--- src/rtl/cpu_pkg.sv ---
// Shared constants for the MIPS core: next-PC selector codes, reset PC and
// instruction-memory geometry.
package cpu_pkg;

    // Next-PC selector codes driven by the decode-stage controller.
    localparam logic [2:0] NPC_SEQ = 3'b000;  // pc_f + 4
    localparam logic [2:0] NPC_BR  = 3'b001;  // conditional branch
    localparam logic [2:0] NPC_J   = 3'b010;  // j / jal
    localparam logic [2:0] NPC_JR  = 3'b011;  // jr / jalr

    localparam logic [31:0] PC_RESET = 32'h0000_3000;
    localparam logic [31:0] IM_BASE  = 32'h0000_3000;
    localparam int          IM_WORDS = 4096;

    // Instruction word loaded into IF/ID on reset.
    localparam logic [31:0] NOP_WORD = 32'h0;

endpackage

--- src/rtl/npc_calc.sv ---
// Combinational next-PC selector. Branch and jump targets are formed from the
// decode-stage PC (pc_d) because the control instruction sits in ID while the
// delay slot is being fetched at pc_f.
module npc_calc
    import cpu_pkg::*;
(
    input  logic [2:0]  npc_op,
    input  logic        cmp,
    input  logic [31:0] pc_f,
    input  logic [31:0] pc_d,
    input  logic [15:0] imm16,
    input  logic [25:0] instr_index,
    input  logic [31:0] rs_fwd,
    output logic [31:0] npc
);

    logic [31:0] seq_target;
    logic [31:0] br_target;
    logic [31:0] j_target;

    assign seq_target = pc_f + 32'd4;
    assign br_target  = pc_d + 32'd4 + {{14{imm16[15]}}, imm16, 2'b00};
    assign j_target   = {pc_d[31:28], instr_index, 2'b00};

    // Select the next fetch address; unknown selector codes fall back to sequential.
    always_comb begin
        npc = seq_target;
        case (npc_op)
            NPC_BR:  npc = cmp ? br_target : seq_target;
            NPC_J:   npc = j_target;
            NPC_JR:  npc = rs_fwd;
            default: npc = seq_target;
        endcase
    end

endmodule

--- src/rtl/fetch_pc_unit.sv ---
// IF-stage program counter and IF/ID pipeline register with delayed-branch
// semantics: the slot instruction at pc_f is always latched, never squashed.
// A sticky fault flag records any load of a misaligned or out-of-range PC.
module fetch_pc_unit
    import cpu_pkg::*;
#(
    parameter logic [31:0] PC_RESET_VAL = PC_RESET,
    parameter logic [31:0] IM_BASE_VAL  = IM_BASE,
    parameter int          IM_DEPTH     = IM_WORDS
) (
    input  logic        clk,
    input  logic        rst_n,
    input  logic        stall,
    input  logic [2:0]  npc_op,
    input  logic        cmp,
    input  logic [15:0] imm16,
    input  logic [25:0] instr_index,
    input  logic [31:0] rs_fwd,
    input  logic [31:0] instr_f,
    output logic [31:0] pc_f,
    output logic [31:0] ir_d,
    output logic [31:0] pc_d,
    output logic [31:0] pc8_d,
    output logic        fault
);

    // Highest word-aligned legal fetch address.
    localparam logic [31:0] IM_LAST = IM_BASE_VAL + 32'(IM_DEPTH) * 32'd4 - 32'd4;

    logic [31:0] npc;
    logic        npc_legal;

    npc_calc u_npc_calc (
        .npc_op      (npc_op),
        .cmp         (cmp),
        .pc_f        (pc_f),
        .pc_d        (pc_d),
        .imm16       (imm16),
        .instr_index (instr_index),
        .rs_fwd      (rs_fwd),
        .npc         (npc)
    );

    // Legal target: word aligned and inside instruction memory.
    always_comb begin
        npc_legal = (npc[1:0] == 2'b00) && (npc >= IM_BASE_VAL) && (npc <= IM_LAST);
    end

    assign pc8_d = pc_d + 32'd8;

    // PC and IF/ID registers advance together; a stall freezes both so the
    // branch in ID is re-evaluated on the first unstalled cycle.
    always_ff @(posedge clk or negedge rst_n) begin
        if (!rst_n) begin
            pc_f  <= PC_RESET_VAL;
            ir_d  <= NOP_WORD;
            pc_d  <= PC_RESET_VAL;
            fault <= 1'b0;
        end else if (!stall) begin
            pc_f <= npc;
            ir_d <= instr_f;
            pc_d <= pc_f;
            if (!npc_legal) begin
                fault <= 1'b1;
            end
        end
    end

endmodule

--- config.mk ---
export PLATFORM = ihp-sg13g2
export DESIGN_NAME = fetch_pc_unit
export DESIGN_NICKNAME = d
export VERILOG_FILES = /design/src/rtl/cpu_pkg.sv /design/src/rtl/npc_calc.sv /design/src/rtl/fetch_pc_unit.sv
export SDC_FILE = /design/constraint.sdc
export NUM_CORES = 1
export LEC_CHECK = 0
export ABC_AREA = 0
export BUFFER_PORTS_ARGS = -buffer_cell sg13g2_buf_4
export CAP_MARGIN = 20
export CORE_UTILIZATION = 35
export CTS_BUF_LIST = sg13g2_buf_16
export DETAILED_ROUTE_END_ITERATION = 16
export PLACE_DENSITY = 0.6
export SETUP_SLACK_MARGIN = 0.1
export SYNTH_ARGS = -nofsm -noshare
export SYNTH_HDL_FRONTEND = slang
export SYNTH_SLANG_ARGS = --single-unit
--- constraint.sdc ---
create_clock -name clk -period 2.4 [get_ports clk]
set_input_delay 0.24 -clock clk [delete_from_list [all_inputs] [get_ports clk]]
set_output_delay 0.24 -clock clk [all_outputs]
set_load 0.03 [all_outputs]
* Word level (Yosys, flattened, before mapping)
Index checks and enable logic that the tools add are counted.
** Storage, ports and cells
- Register bits :: 97
- Bits of input ports :: 113
- Output and inout bits :: 129
- Word-level logic and storage cells :: 21
** Operators by class
- Add/sub/neg operators :: 4
- Magnitude comparators :: 2
- Eq/ne operators :: 3
- Multiplexer cells :: 2
- Bitwise operators :: 2
- Reduce and logical (&&, ||, !) cells :: 4
** Operators by type and width (number)
- 32-bit case mux with 3 select lines :: 1
- 32-bit by 3-bit adder with 32-bit output (second input constant) :: 2
- 32-bit adder :: 1
- 32-bit by 4-bit adder with 32-bit output (second input constant) :: 1
- 32-bit by 14-bit >= comparator with 1-bit output (second input constant) :: 1
- 32-bit by 15-bit less-or-equal comparator with 1-bit output (second input constant) :: 1
- 32-bit 2-to-1 mux :: 1
- 3-bit by 2-bit equality test with 1-bit output (second input constant) :: 2
- 3-bit by 1-bit equality test with 1-bit output (second input constant) :: 1
- 1-bit logical AND :: 2
- 2-bit logical NOT :: 1
- 1-bit NOT :: 2
- 2-bit AND reduction :: 1

* Depth between registers and ports, before layout
Gate-level depths: netlist of run 1.
- Depth after elaboration :: 9
- Gate-level depth with buffers :: 16
- Gate-level depth less buffers :: 11

* By module
From an unflattened synthesis of run 1, not the netlist that was laid out.
** Unflattened totals
- Cell total of the unflattened synthesis :: 854
- Area, all modules :: 13242.6 um^2
** Modules (own cells, without submodules)
- fetch_pc_unit :: instances 1, cells each 312, area an instance 7752.9 um^2, seq. area each 4751.9 um^2
- npc_calc :: instances 1, cells each 542, area an instance 5489.7 um^2, seq. area each 0.0 um^2

* Worst setup path after synthesis of run 1
No wires, ideal clock.
- Path type :: register to output
- Start :: reg pc_d[3]
- End :: out pc8_d[28]
- Data arrival time :: 2.215 ns
- Data required time :: 2.160 ns
- Slack :: -0.055 ns
- Cell stages (with the launch flop) :: 14
- Path buffers :: 2
- Cell sequence :: dfrbpq_1 -> buf_16 -> and4_2 -> nand4_1 -> nor2_2 -> nand3_1 -> nor3_2 -> nand4_1 -> nor3_2 -> nand2b_2 -> or2_1 -> buf_4 -> nor2_2 -> xor2_1
** Between the ends
- Word-level cells in the longest chain between the ends :: 1
** RTL lines
- start, declared :: RTL line fetch_pc_unit.sv:22 : output logic [31:0] pc_d,
- start signal, assigned :: RTL line fetch_pc_unit.sv:62 : pc_d <= pc_f;
- 32-bit by 4-bit adder with 32-bit output :: RTL line fetch_pc_unit.sv:49 : assign pc8_d = pc_d + 32'd8;
- end, declared :: RTL line fetch_pc_unit.sv:23 : output logic [31:0] pc8_d,
Every way passes these cells.

* Final worst setup path of run 1
- Start :: reg pc_d[6]
- End :: out pc8_d[10]
The elaborated chain is that of the path after synthesis.

==> impl_results.html, run 1 <==
<table>
<tr><th>Metric</th><th>Value</th></tr>
<tr><th colspan="2">Outcome</th></tr>
<tr><td>Status</td><td>finished, violations left</td></tr>
<tr><td>Failing checks</td><td>fanout limit, setup timing</td></tr>
<tr><th colspan="2">Synthesis</th></tr>
<tr><td>Number of register bits inferred by synthesis</td><td>97</td></tr>
<tr><td>Post-synthesis cell type count</td><td>36</td></tr>
<tr><td>Post-synth top area cell</td><td>sg13g2_dfrbpq_1</td></tr>
<tr><td>Main synth FF type</td><td>sg13g2_dfrbpq_1</td></tr>
<tr><td>Syn avg cell area</td><td>14.3 um^2</td></tr>
<tr><td>Number of warnings issued by yosys</td><td>1</td></tr>
<tr><td>Synthesized netlist cell count</td><td>1006</td></tr>
<tr><td>Ranking of synthesized cells by area</td><td>sg13g2_dfrbpq_1, sg13g2_mux2_1, sg13g2_xnor2_1</td></tr>
<tr><td>Area of the mapped netlist</td><td>0.0144 mm^2</td></tr>
<tr><td>Number of nets produced by synthesis</td><td>approximately 1100</td></tr>
<tr><td>Area fraction of the dominant cell type after synthesis</td><td>between 30% and 40%</td></tr>
<tr><td>Proportion of synthesized chip area in sequential cells</td><td>between 30 and 40%</td></tr>
<tr><th colspan="2">STA</th></tr>
<tr><td>Clock skew after layout</td><td>0.00742 ns</td></tr>
<tr><td>Slew of the pin with the lowest slew margin</td><td>0.365 ns</td></tr>
<tr><td>Setup repair after global routing missed its margin</td><td>yes</td></tr>
<tr><td>Fraction of the cycle the final worst path needs</td><td>110%</td></tr>
<tr><td>Count of pins over their slew limit</td><td>0</td></tr>
<tr><td>Crit path setup slack, layout</td><td>-0.251 ns</td></tr>
<tr><td>Pins over their fanout limit</td><td>1</td></tr>
<tr><td>Setup Total Neg Slack</td><td>-0.280 ns</td></tr>
<tr><td>Relative slew slack</td><td>85.4%</td></tr>
<tr><td>Min cycle time layout</td><td>~2.7 ns</td></tr>
<tr><td>Final setup vio count</td><td>3</td></tr>
<tr><td>Final hold violation count</td><td>0</td></tr>
<tr><td>Maximum clock rate</td><td>roughly 380 MHz</td></tr>
<tr><th colspan="2">Detailed routing</th></tr>
<tr><td>Total wire length after detailed routing</td><td>42800 um</td></tr>
<tr><td>Metal3 wire length</td><td>19900 um</td></tr>
<tr><td>Per-cell routed wire length</td><td>30.7 um</td></tr>
<tr><td># DRC</td><td>0</td></tr>
<tr><td>Count of vias placed by the detailed router</td><td>8582</td></tr>
<tr><td>DRC marker count from the first detailed-route iteration</td><td>575</td></tr>
<tr><td>Average via count per standard cell</td><td>6.15</td></tr>
<tr><td>Wire length on Metal4</td><td>around 2200 um</td></tr>
<tr><td>Remaining number of nets flagged by the antenna check after routing</td><td>0</td></tr>
<tr><td>Wl on Metal2</td><td>20700 um</td></tr>
<tr><td>Detailed-router iteration count before antenna repair</td><td>5</td></tr>
<tr><th colspan="2">Clocking</th></tr>
<tr><td>CTS HTree Levels</td><td>4</td></tr>
<tr><td>Clk root buf</td><td>sg13g2_buf_16</td></tr>
<tr><td>Clock tree sinks</td><td>97</td></tr>
<tr><td>Clock slew at reported path FFs</td><td>about 0.03 ns</td></tr>
<tr><td>Source-to-sink clock delay at the later pin of the worst-skew pair</td><td>0.22 ns</td></tr>
<tr><td>Number of buffers between clock root and the deepest sink</td><td>2</td></tr>
<tr><td>TritonCTS clock tree</td><td>built</td></tr>
<tr><td>Number of buffers inserted during clock tree synthesis</td><td>17</td></tr>
<tr><td>CTS Hold Bufs</td><td>0</td></tr>
<tr><th colspan="2">Power and ir drop</th></tr>
<tr><td>Power per Cell Area</td><td>approximately 400 mW/mm^2</td></tr>
<tr><td>Peak VDD IR</td><td>between 8000 and 9000 uV</td></tr>
<tr><td>Sw Ratio</td><td>approximately a third</td></tr>
<tr><td>Logic gate share of total power</td><td>42.6%</td></tr>
<tr><td>Net switching power</td><td>2.69 mW</td></tr>
<tr><td>Internal power</td><td>between 5 and 6 mW</td></tr>
<tr><td>Static leakage</td><td>between 1000 and 1500 nW</td></tr>
<tr><td>Reg power frac</td><td>a little under two fifths</td></tr>
<tr><td>Power Total</td><td>7.79 mW</td></tr>
<tr><td>Relative contribution of the clock network to total power</td><td>between 20% and 30%</td></tr>
<tr><th colspan="2">Floorplan</th></tr>
<tr><td>Placeable core region</td><td>0.0405 mm^2</td></tr>
<tr><td>Die ar.</td><td>0.0565 mm^2</td></tr>
<tr><td>Die Y-Extent</td><td>238 um</td></tr>
<tr><td>Die extent in x</td><td>about 240 um</td></tr>
<tr><td>Std cell rows</td><td>53</td></tr>
<tr><td>Tap cell count</td><td>0</td></tr>
<tr><td>Total I/O pin count</td><td>about 240</td></tr>
<tr><td>Initial core utilization</td><td>a little over a third</td></tr>
<tr><th colspan="2">Cells and area</th></tr>
<tr><td>Highest-count cells in the layout ignoring fill and taps</td><td>sg13g2_buf_4, sg13g2_buf_1, sg13g2_o21ai_1</td></tr>
<tr><td>Number of cells in the finished layout apart from fillers</td><td>1395</td></tr>
<tr><td>Layout net count</td><td>1495</td></tr>
<tr><td>Share of post-route cells with drive strength above 1</td><td>a little under a quarter</td></tr>
<tr><td>Area added between synthesis and finish</td><td>36.6%</td></tr>
<tr><td>Final instance area</td><td>0.0196 mm^2</td></tr>
<tr><td>Count of inserted antenna diode cells</td><td>0</td></tr>
<tr><td>Most common cell after layout, fill and taps aside</td><td>sg13g2_buf_4</td></tr>
<tr><th colspan="2">Global route</th></tr>
<tr><td>Number of global-route vias before repair</td><td>just under 9000</td></tr>
<tr><td>Global-route wire length before repair</td><td>63400 um</td></tr>
<tr><td>Largest net degree at the start of global routing</td><td>17</td></tr>
<tr><td>Grt total ovfl</td><td>0</td></tr>
<tr><td>Initial antenna violation count</td><td>0</td></tr>
<tr><td>GRT Util Overall</td><td>9.75%</td></tr>
<tr><th colspan="2">Setup path</th></tr>
<tr><td>Crit path required time</td><td>2.16 ns</td></tr>
<tr><td>Startpoint class of the critical path</td><td>register</td></tr>
<tr><td>Library cell appearing most often on the critical path</td><td>sg13g2_buf_1</td></tr>
<tr><td>R2R Path Start</td><td>pc_d[6]$_DFFE_PN0N_</td></tr>
<tr><td>Capturing point of the worst reg2reg path</td><td>fault$_DFFE_PN0P_</td></tr>
<tr><td>Largest delay share family, worst path</td><td>buffers and inverters</td></tr>
<tr><td>Setup crit end kind</td><td>primary output</td></tr>
<tr><td>Total buffers and inverters traversed by the critical path</td><td>22</td></tr>
<tr><td>Cell count of the worst reg-to-reg path</td><td>13</td></tr>
<tr><td>Crit path DAT</td><td>around 2.4 ns</td></tr>
<tr><td>R2r setup slk</td><td>0.15 ns</td></tr>
<tr><td>CP max-delay cell</td><td>sg13g2_dfrbpq_2</td></tr>
<tr><td>Category of the most critical setup path</td><td>register to primary output</td></tr>
<tr><td>Slowest stage delay, CP</td><td>0.19 ns</td></tr>
<tr><td>CP Max Fanout</td><td>2</td></tr>
<tr><th colspan="2">Place</th></tr>
<tr><td>HPWL after DPL</td><td>34400 um</td></tr>
<tr><td>Placement-stage cell area</td><td>0.0180 mm^2</td></tr>
<tr><td>Worst slack, placed</td><td>-0.000757 ns</td></tr>
<tr><td>I/O Buffers</td><td>241</td></tr>
<tr><td>Routability-driven placement congestion ratio</td><td>0.610</td></tr>
<tr><td>Total instance count after detailed placement</td><td>1289</td></tr>
<tr><th colspan="2">Hold path</th></tr>
<tr><td>Hold Path Cell Cnt</td><td>2</td></tr>
<tr><td>Worst Hold Endpoint</td><td>ir_d[19]$_DFFE_PN0N_</td></tr>
<tr><td>Critical hold path startpoint</td><td>instr_f[19]</td></tr>
<tr><td>Worst hold-check path type</td><td>input port to register</td></tr>
<tr><th colspan="2">Run</th></tr>
<tr><td>Max cap viols</td><td>0</td></tr>
</table>
[Yosys cell counts, types with 5 or more instances]
library cell / count
sg13g2_inv_1: 51
sg13g2_nand2_1: 77
sg13g2_xnor2_1: 68
sg13g2_buf_8: 7
sg13g2_a21oi_1: 64
sg13g2_buf_1: 64
sg13g2_a21o_1: 18
sg13g2_nor3_1: 27
sg13g2_a22oi_1: 36
sg13g2_or4_1: 5
sg13g2_or2_1: 10
sg13g2_dfrbpq_1: 97
sg13g2_mux2_1: 72
sg13g2_nand3_1: 32
sg13g2_and4_1: 6
sg13g2_a221oi_1: 27
sg13g2_nand4_1: 25
sg13g2_nor4_1: 12
sg13g2_xor2_1: 32
sg13g2_nand3b_1: 7
sg13g2_nor2b_1: 8
sg13g2_and2_1: 25
sg13g2_nor4_2: 5
sg13g2_o21ai_1: 97
sg13g2_buf_2: 22
sg13g2_nor2_1: 63
sg13g2_and3_1: 10
sg13g2_nand2b_1: 21
[logic make-up after synthesis]
group                  synth area share (%)
flip-flops                             33.0
multiplexers                           9.08
AND/OR/NAND/NOR                        22.4
AO/OA/AOI/OAI                          17.2
XOR/XNOR                               10.1
buffers and inverters                  8.21
[how the worst max path moves through the flow]
stage / from / end / slack (ns) / depth (start not counted)
floorplan: pc_d[3]$_DFFE_PN0N_ / pc8_d[28] / 0.07 / 13
global placement: imm16[0] / fault$_DFFE_PN0P_ / 0.04 / 13
detailed placement: imm16[0] / fault$_DFFE_PN0P_ / -0.0008 / 14
CTS: pc_d[4]$_DFFE_PN0N_ / pc8_d[10] / -0.09 / 25
global route: pc_d[6]$_DFFE_PN0N_ / pc8_d[10] / -0.41 / 25
finish: pc_d[6]$_DFFE_PN0N_ / pc8_d[10] / -0.25 / 25
[power by group through the flow]
stage | Combinational, mW | Sequential, mW | Clock (mW)
floorplan | 1.78 | 3.06 | 0
global placement | 3.15 | 2.88 | 0
detailed placement | 3.16 | 2.88 | 0
CTS | 3.22 | 2.87 | 1.62
global route | 3.59 | 2.91 | 1.68
finish | 3.32 | 2.87 | 1.60
[through the flow]
step / hold WS [ns] / utilization, %
floorplan: 0.281 / -
global placement: 0.297 / 44.5
detailed placement: 0.298 / 44.5
CTS: 0.166 / 47.4
global route: 0.181 / 48.5
finish: 0.212 / 48.5
[cell type report]
type	instances	area, um^2
fillers	2468	20800
multi-input cells	762	8540
repair buffers	453	5200
flip-flops and latches	97	4770
clock buffers	17	771
inverters	51	283
clock inverters	15	81.6
[timing repair]
item,CTS,global route
pin swaps,17,38
setup buffers,40,34
gates cloned,0,0
endpoints found under the setup margin,10,19
resized for setup,3,47
[routing by layer]
metal   track usage (%)  share of wire [%]
Metal2             22.7                 48
Metal5                0             0.0070
Metal4            0.662                5.2
Metal3             16.3                 47
[state kept, by name, summed over array words and instances, names as in the netlist]
name and count:
pc_d 32, pc_f 32, fault 1, ir_d 32
Note: power is estimated with default switching activity, not from simulation.
==> run 2: changes to the inputs <==
--- a/config.mk
+++ b/config.mk
@@ -8,11 +8,11 @@
 export ABC_AREA = 0
 export BUFFER_PORTS_ARGS = -buffer_cell sg13g2_buf_4
 export CAP_MARGIN = 20
-export CORE_UTILIZATION = 35
+export CORE_UTILIZATION = 25
 export CTS_BUF_LIST = sg13g2_buf_16
 export DETAILED_ROUTE_END_ITERATION = 16
-export PLACE_DENSITY = 0.6
-export SETUP_SLACK_MARGIN = 0.1
+export PLACE_DENSITY = 0.47
+export SETUP_SLACK_MARGIN = 0.5
 export SYNTH_ARGS = -nofsm -noshare
 export SYNTH_HDL_FRONTEND = slang
 export SYNTH_SLANG_ARGS = --single-unit
==> run 2 against run 1 <==
Net effect:
- the flow still finishes with violations (fanout limit, setup timing)
- final area increased by 3.0%
- register-to-register slack got worse by 0.26 ns
- critical path depth decreased by 2
- largest power group unchanged
==> impl_results.html, run 2 (synthesized netlist as in run 1, its figures left out) <==
<table>
<tr><th>Metric</th><th>Value</th></tr>
<tr><th colspan="2">Place</th></tr>
<tr><td>Worst slack, placed</td><td>-0.0228 ns</td></tr>
<tr><td>Routability-driven placement congestion ratio</td><td>0.593</td></tr>
<tr><td>HPWL after DPL</td><td>38700 um</td></tr>
<tr><td>I/O Buffers</td><td>241</td></tr>
<tr><td>Placement-stage cell area</td><td>0.0183 mm^2</td></tr>
<tr><th colspan="2">Cells and area</th></tr>
<tr><td>Share of post-route cells with drive strength above 1</td><td>26.8%</td></tr>
<tr><td>Highest-count cells in the layout ignoring fill and taps</td><td>sg13g2_buf_4, sg13g2_buf_1, sg13g2_o21ai_1</td></tr>
<tr><td>Final instance area</td><td>just over 0.02 mm^2</td></tr>
<tr><td>Count of inserted antenna diode cells</td><td>0</td></tr>
<tr><td>Area added between synthesis and finish</td><td>40.7%</td></tr>
<tr><td>Most common cell after layout, fill and taps aside</td><td>sg13g2_buf_4</td></tr>
<tr><td>Registers with the highest flip-flop counts</td><td>ir_d x32, pc_d x32, pc_f x32</td></tr>
<tr><td>Layout net count</td><td>around 1500</td></tr>
<tr><th colspan="2">Detailed routing</th></tr>
<tr><td>DRC marker count from the first detailed-route iteration</td><td>447</td></tr>
<tr><td># DRC</td><td>0</td></tr>
<tr><td>Detailed-router iteration count before antenna repair</td><td>4</td></tr>
<tr><td>Total wire length after detailed routing</td><td>47100 um</td></tr>
<tr><td>Average via count per standard cell</td><td>6.00</td></tr>
<tr><td>Remaining number of nets flagged by the antenna check after routing</td><td>0</td></tr>
<tr><td>Per-cell routed wire length</td><td>32.8 um</td></tr>
<tr><td>Count of vias placed by the detailed router</td><td>around 8600</td></tr>
<tr><th colspan="2">STA</th></tr>
<tr><td>Slew of the pin with the lowest slew margin</td><td>0.424 ns</td></tr>
<tr><td>Crit path setup slack, layout</td><td>-0.122 ns</td></tr>
<tr><td>Final setup vio count</td><td>12</td></tr>
<tr><td>Relative slew slack</td><td>83.1%</td></tr>
<tr><td>Maximum clock rate</td><td>~400 MHz</td></tr>
<tr><td>Pins over their fanout limit</td><td>1</td></tr>
<tr><td>Fraction of the cycle the final worst path needs</td><td>105%</td></tr>
<tr><td>Clock skew after layout</td><td>0.00959 ns</td></tr>
<tr><td>Final hold violation count</td><td>0</td></tr>
<tr><td>Min cycle time layout</td><td>2.52 ns</td></tr>
<tr><td>Setup repair after global routing missed its margin</td><td>yes</td></tr>
<tr><td>Count of pins over their slew limit</td><td>0</td></tr>
<tr><th colspan="2">Power and ir drop</th></tr>
<tr><td>Sw Ratio</td><td>34.6%</td></tr>
<tr><td>Reg power frac</td><td>between 30% and 40%</td></tr>
<tr><td>Net switching power</td><td>2.79 mW</td></tr>
<tr><td>Power Total</td><td>8.04 mW</td></tr>
<tr><td>Logic gate share of total power</td><td>44.4%</td></tr>
<tr><td>Peak VDD IR</td><td>4880 uV</td></tr>
<tr><td>Static leakage</td><td>between 2000 and 2500 nW</td></tr>
<tr><td>Relative contribution of the clock network to total power</td><td>roughly a fifth</td></tr>
<tr><td>Internal power</td><td>5.25 mW</td></tr>
<tr><td>Power per Cell Area</td><td>roughly 400 mW/mm^2</td></tr>
<tr><th colspan="2">Clocking</th></tr>
<tr><td>Clk root buf</td><td>sg13g2_buf_16</td></tr>
<tr><td>Number of buffers between clock root and the deepest sink</td><td>2</td></tr>
<tr><td>Clock slew at reported path FFs</td><td>0.03 ns</td></tr>
<tr><td>Source-to-sink clock delay at the later pin of the worst-skew pair</td><td>0.22 ns</td></tr>
<tr><td>TritonCTS clock tree</td><td>built</td></tr>
<tr><td>Number of buffers inserted during clock tree synthesis</td><td>17</td></tr>
<tr><td>Clock tree sinks</td><td>slightly below 100</td></tr>
<tr><td>CTS HTree Levels</td><td>4</td></tr>
<tr><th colspan="2">Setup path</th></tr>
<tr><td>Setup crit end kind</td><td>primary output</td></tr>
<tr><td>CP Max Fanout</td><td>2</td></tr>
<tr><td>Crit path DAT</td><td>roughly 2.3 ns</td></tr>
<tr><td>Crit path required time</td><td>2.16 ns</td></tr>
<tr><td>Cell count of the worst reg-to-reg path</td><td>21</td></tr>
<tr><td>Category of the most critical setup path</td><td>register to primary output</td></tr>
<tr><td>Startpoint class of the critical path</td><td>register</td></tr>
<tr><th colspan="2">Floorplan</th></tr>
<tr><td>Die ar.</td><td>~0.076 mm^2</td></tr>
<tr><td>Die extent in x</td><td>275 um</td></tr>
<tr><td>Placeable core region</td><td>0.0570 mm^2</td></tr>
<tr><td>Tap cell count</td><td>0</td></tr>
<tr><td>Total I/O pin count</td><td>242</td></tr>
<tr><td>Initial core utilization</td><td>25.2%</td></tr>
<tr><td>Std cell rows</td><td>63</td></tr>
<tr><td>Die Y-Extent</td><td>about 270 um</td></tr>
<tr><th colspan="2">Global route</th></tr>
<tr><td>Metal4 global-route usage</td><td>less than 1%</td></tr>
<tr><td>Metal3 track demand over resource in global routing</td><td>between 10 and 15%</td></tr>
<tr><td>Number of global-route vias before repair</td><td>a little under 9000</td></tr>
<tr><td>GRT Util Overall</td><td>8.02%</td></tr>
<tr><td>Global-route wire length before repair</td><td>68400 um</td></tr>
<tr><td>Grt total ovfl</td><td>0</td></tr>
<tr><td>Largest net degree at the start of global routing</td><td>17</td></tr>
<tr><td>Busiest layer in global routing</td><td>Metal2</td></tr>
<tr><td>Fraction of Metal2 tracks used by global routing</td><td>18.0%</td></tr>
<tr><td>Initial antenna violation count</td><td>0</td></tr>
<tr><th colspan="2">Run</th></tr>
<tr><td>Max cap viols</td><td>0</td></tr>
<tr><th colspan="2">Hold path</th></tr>
<tr><td>Worst hold-check path type</td><td>input port to register</td></tr>
<tr><td>Hold Path Cell Cnt</td><td>2</td></tr>
<tr><th colspan="2">Outcome</th></tr>
<tr><td>Failing checks</td><td>fanout limit, setup timing</td></tr>
<tr><td>Status</td><td>finished, violations left</td></tr>
</table>
==> run 2: metrics by stage <==
stage	TNS, ns	instances	utilization (%)	hold WS [ns]
2_1_floorplan	0	1006	-	0.281
3_3_place_gp	0	1324	32.2	0.309
3_5_place_dp	-0.0228	1324	32.2	0.310
4_1_cts	-0.163	1418	34.8	0.158
5_1_grt	-4.38	1434	35.5	0.152
6_report	-0.910	1434	35.5	0.207
==> run 2: final timing paths <==
| path | start | to | slack, ns |
|---|---|---|---|
| min in group asynchronous | rst_n | ir_d[20]$_DFFE_PN0N_ | 0.24 |
| setup reg to reg | pc_d[6]$_DFFE_PN0N_ | pc_f[27]$_DFFE_PN0N_ | -0.11 |
| setup / recovery | pc_d[5]$_DFFE_PN0N_ | pc8_d[12] | -0.12 |
| max in group asynchronous | rst_n | pc_f[5]$_DFFE_PN0N_ | 1.49 |
| hold / removal | instr_f[13] | ir_d[13]$_DFFE_PN0N_ | 0.21 |
| hold reg to reg | ir_d[9]$_DFFE_PN0N_ | ir_d[9]$_DFFE_PN0N_ | 0.32 |
==> run 2: cell type report <==
class / instances / area, um^2
repair buffers: 492 / 5690
inverters: 51 / 290
multi-input cells: 762 / 8630
clock buffers: 17 / 771
flip-flops and latches: 97 / 4780
fillers: 3784 / 36800
clock inverters: 15 / 81.6
==> run 2: power by group through the flow <==
stage / combinational [mW] / sequential [mW] / clock (mW)
2_1_floorplan: 1.81 / 3.07 / 0
4_1_cts: 3.46 / 2.88 / 1.63
6_report: 3.57 / 2.88 / 1.59
3_3_place_gp: 3.31 / 2.90 / 0
5_1_grt: 3.87 / 2.92 / 1.69
3_5_place_dp: 3.30 / 2.90 / 0
==> run 2: metal layers <==
metal / share of wire [%] / wire length (um)
Metal2: 48 / 22800
Metal5: 0 / 0
Metal3: 48 / 22800
Metal4: 3.3 / 1530
==> run 2: timing repair <==
action / 4_1_cts / 5_1_grt
gates resized for setup: 32 / 50
setup buffers: 62 / 16
endpoints found under the setup margin: 34 / 39
pin swaps: 40 / 43
hold buffers: 0 / 0
==> run 2: critical path, cell delays in order, from the launching register on <==
cell and delay [ns]:
sg13g2_dfrbpq_2 0.18, sg13g2_and4_2 0.19, sg13g2_nand4_1 0.17, sg13g2_nor2_2 0.10, sg13g2_buf_1 0.09, sg13g2_buf_1 0.06, sg13g2_buf_1 0.06, sg13g2_buf_1 0.07
sg13g2_buf_1 0.07, sg13g2_buf_1 0.07, sg13g2_buf_1 0.07, sg13g2_buf_1 0.06, sg13g2_buf_1 0.06, sg13g2_buf_2 0.07, sg13g2_buf_2 0.07, sg13g2_buf_1 0.06
sg13g2_buf_1 0.07, sg13g2_buf_1 0.07, sg13g2_buf_1 0.06, sg13g2_buf_1 0.06, sg13g2_buf_2 0.08, sg13g2_nand2_2 0.05, sg13g2_xnor2_1 0.07, sg13g2_buf_4 0.13
==> run 3: changes to the inputs <==
--- a/config.mk
+++ b/config.mk
@@ -8,10 +8,10 @@
 export ABC_AREA = 0
 export BUFFER_PORTS_ARGS = -buffer_cell sg13g2_buf_4
 export CAP_MARGIN = 20
-export CORE_UTILIZATION = 25
+export CORE_UTILIZATION = 50
 export CTS_BUF_LIST = sg13g2_buf_16
 export DETAILED_ROUTE_END_ITERATION = 16
-export PLACE_DENSITY = 0.47
+export PLACE_DENSITY = 0.83
 export SETUP_SLACK_MARGIN = 0.5
 export SYNTH_ARGS = -nofsm -noshare
 export SYNTH_HDL_FRONTEND = slang
==> constraint.sdc (replaced) <==
create_clock -name clk -period 2.1 [get_ports clk]
set_input_delay 0.21 -clock clk [delete_from_list [all_inputs] [get_ports clk]]
set_output_delay 0.21 -clock clk [all_outputs]
set_load 0.03 [all_outputs]
==> run 3 against run 2 <==
Net effect:
- the run still ends with fanout limit, setup timing unresolved
- non-clock buffer count grew 55
- register-to-register slack got worse by 0.24 ns
- sequential cell count unchanged
- worst setup slack worse by 0.23 ns
- die area decreased by 45%
- final area increased by 2.1%
- via count is 6.6% higher
- power is 14% higher
- sequential power is 14% higher
- sequential share of layout area is 0.50 points lower
- clock-buffer cell count did not move
- combinational power rose by 16%
- critical path type is now register to register
==> impl_results.html, run 3 (synthesized netlist as in run 1, its figures left out) <==
<table>
<tr><th>Metric</th><th>Value</th></tr>
<tr><th colspan="2">Outcome</th></tr>
<tr><td>Status</td><td>finished, violations left</td></tr>
<tr><td>Failing checks</td><td>fanout limit, setup timing</td></tr>
<tr><th colspan="2">Clocking</th></tr>
<tr><td>Source-to-sink clock delay at the later pin of the worst-skew pair</td><td>roughly 0.23 ns</td></tr>
<tr><td>Clock tree sinks</td><td>97</td></tr>
<tr><td>TritonCTS clock tree</td><td>built</td></tr>
<tr><td>Number of buffers inserted during clock tree synthesis</td><td>17</td></tr>
<tr><td>CTS HTree Levels</td><td>4</td></tr>
<tr><td>Number of buffers between clock root and the deepest sink</td><td>2</td></tr>
<tr><td>Clock slew at reported path FFs</td><td>0.03 ns</td></tr>
<tr><td>Clk root buf</td><td>sg13g2_buf_16</td></tr>
<tr><th colspan="2">Setup path</th></tr>
<tr><td>Crit path required time</td><td>approximately 2.2 ns</td></tr>
<tr><td>Startpoint class of the critical path</td><td>register</td></tr>
<tr><td>Total buffers and inverters traversed by the critical path</td><td>20</td></tr>
<tr><td>Category of the most critical setup path</td><td>register to register</td></tr>
<tr><td>Library cell appearing most often on the critical path</td><td>sg13g2_buf_1</td></tr>
<tr><td>CP Max Fanout</td><td>4</td></tr>
<tr><td>Crit path DAT</td><td>2.54 ns</td></tr>
<tr><td>Slowest stage delay, CP</td><td>0.18 ns</td></tr>
<tr><td>Largest delay share family, worst path</td><td>buffers and inverters</td></tr>
<tr><td>Setup crit end kind</td><td>register</td></tr>
<tr><td>CP max-delay cell</td><td>sg13g2_dfrbpq_2</td></tr>
<tr><th colspan="2">STA</th></tr>
<tr><td>Maximum clock rate</td><td>between 400 and 500 MHz</td></tr>
<tr><td>Min cycle time layout</td><td>2.45 ns</td></tr>
<tr><td>Slew of the pin with the lowest slew margin</td><td>0.369 ns</td></tr>
<tr><td>Setup Total Neg Slack</td><td>-2.47 ns</td></tr>
<tr><td>Fraction of the cycle the final worst path needs</td><td>117%</td></tr>
<tr><td>Count of pins over their slew limit</td><td>0</td></tr>
<tr><td>Final hold violation count</td><td>0</td></tr>
<tr><td>Pins over their fanout limit</td><td>1</td></tr>
<tr><td>Setup repair after global routing missed its margin</td><td>yes</td></tr>
<tr><td>Relative slew slack</td><td>85.3%</td></tr>
<tr><td>Final setup vio count</td><td>18</td></tr>
<tr><td>Clock skew after layout</td><td>0.0227 ns</td></tr>
<tr><td>Crit path setup slack, layout</td><td>-0.352 ns</td></tr>
<tr><th colspan="2">Cells and area</th></tr>
<tr><td>Most common cell after layout, fill and taps aside</td><td>sg13g2_buf_1</td></tr>
<tr><td>Highest-count cells in the layout ignoring fill and taps</td><td>sg13g2_buf_1, sg13g2_buf_4, sg13g2_o21ai_1</td></tr>
<tr><td>Layout net count</td><td>~1600</td></tr>
<tr><td>Final instance area</td><td>0.0207 mm^2</td></tr>
<tr><td>Area added between synthesis and finish</td><td>43.7%</td></tr>
<tr><td>Count of inserted antenna diode cells</td><td>0</td></tr>
<tr><td>Number of cells in the finished layout apart from fillers</td><td>1489</td></tr>
<tr><td>Share of post-route cells with drive strength above 1</td><td>25.8%</td></tr>
<tr><td>Registers with the highest flip-flop counts</td><td>ir_d x32, pc_d x32, pc_f x32</td></tr>
<tr><th colspan="2">Power and ir drop</th></tr>
<tr><td>Peak VDD IR</td><td>7150 uV</td></tr>
<tr><td>Static leakage</td><td>649 nW</td></tr>
<tr><td>Power per Cell Area</td><td>444 mW/mm^2</td></tr>
<tr><th colspan="2">Detailed routing</th></tr>
<tr><td>Count of vias placed by the detailed router</td><td>9166</td></tr>
<tr><td>Per-cell routed wire length</td><td>around 28 um</td></tr>
<tr><td>DRC marker count from the first detailed-route iteration</td><td>663</td></tr>
<tr><td>Total wire length after detailed routing</td><td>roughly 41000 um</td></tr>
<tr><td>Average via count per standard cell</td><td>6.16</td></tr>
<tr><td># DRC</td><td>0</td></tr>
<tr><td>Remaining number of nets flagged by the antenna check after routing</td><td>0</td></tr>
<tr><td>Detailed-router iteration count before antenna repair</td><td>6</td></tr>
<tr><th colspan="2">Place</th></tr>
<tr><td>Routability-driven placement congestion ratio</td><td>just over 0.6</td></tr>
<tr><td>HPWL after DPL</td><td>33000 um</td></tr>
<tr><td>Worst slack, placed</td><td>-0.185 ns</td></tr>
<tr><td>Placement-stage cell area</td><td>0.0189 mm^2</td></tr>
<tr><td>Total instance count after detailed placement</td><td>1398</td></tr>
<tr><td>I/O Buffers</td><td>241</td></tr>
<tr><th colspan="2">Global route</th></tr>
<tr><td>Grt total ovfl</td><td>0</td></tr>
<tr><td>Largest net degree at the start of global routing</td><td>17</td></tr>
<tr><td>GRT Util Overall</td><td>between 10% and 20%</td></tr>
<tr><td>Number of global-route vias before repair</td><td>~9000</td></tr>
<tr><td>Initial antenna violation count</td><td>0</td></tr>
<tr><td>Global-route wire length before repair</td><td>62400 um</td></tr>
<tr><th colspan="2">Floorplan</th></tr>
<tr><td>Die Y-Extent</td><td>205 um</td></tr>
<tr><td>Total I/O pin count</td><td>roughly 240</td></tr>
<tr><td>Tap cell count</td><td>0</td></tr>
<tr><td>Die ar.</td><td>0.0419 mm^2</td></tr>
<tr><td>Placeable core region</td><td>around 0.028 mm^2</td></tr>
<tr><td>Std cell rows</td><td>44</td></tr>
<tr><td>Initial core utilization</td><td>roughly 51%</td></tr>
<tr><td>Die extent in x</td><td>205 um</td></tr>
<tr><th colspan="2">Run</th></tr>
<tr><td>Max cap viols</td><td>0</td></tr>
<tr><th colspan="2">Hold path</th></tr>
<tr><td>Worst hold-check path type</td><td>input port to register</td></tr>
</table>
## run 3: worst paths after layout
| check | cells past startpoint | to | from | slack, ns |
|---|---|---|---|---|
| worst max-delay path | 28 | pc_f[6]$_DFFE_PN0N_ | pc_d[6]$_DFFE_PN0N_ | -0.35 |
| worst min-delay path | 2 | ir_d[24]$_DFFE_PN0N_ | instr_f[24] | 0.18 |
| worst max register to register | 28 | pc_f[6]$_DFFE_PN0N_ | pc_d[6]$_DFFE_PN0N_ | -0.35 |
| worst min register to register | 1 | ir_d[26]$_DFFE_PN0N_ | ir_d[26]$_DFFE_PN0N_ | 0.32 |
| max in group asynchronous | 4 | ir_d[15]$_DFFE_PN0N_ | rst_n | 1.28 |
| min in group asynchronous | 1 | ir_d[12]$_DFFE_PN0N_ | rst_n | 0.20 |
## run 3: stage by stage
stage               power, mW  hold WS [ns]  util, %
finish                   9.18         0.177     73.6
global placement         6.97         0.294     67.3
CTS                      9.09         0.152     72.7
floorplan                5.58         0.281        -
detailed placement       7.04         0.301     67.3
global route             9.61         0.125     73.6
## run 3: final cells by class
class,instances,area (um^2)
clock buffers,17,771
repair buffers,547,6070
flip-flops and latches,97,4780
inverters,51,292
multi-input cells,762,8670
fillers,1243,7430
clock inverters,15,81.6
## run 3: repair_timing
action / 4_1_cts / 5_1_grt
hold buffers: 0 / 0
setup endpoints to repair: 46 / 49
resized for setup: 53 / 28
setup buffers: 49 / 10
pin swaps: 44 / 31
## run 3: power by group
part | switching (mW) | internal [mW] | total [mW]
combinational | 2.25 | 1.88 | 4.14
sequential | 0.288 | 2.98 | 3.27
clock | 0.584 | 1.19 | 1.77
total | 3.12 | 6.06 | 9.18
## run 3: layer usage
layer,global-route usage (%),up-vias,wire length (um)
Metal1,-,4558,-
Metal2,31.1,4124,19500
Metal3,20.7,476,18600
Metal4,0.882,8,2910
Metal5,0.0587,-,59
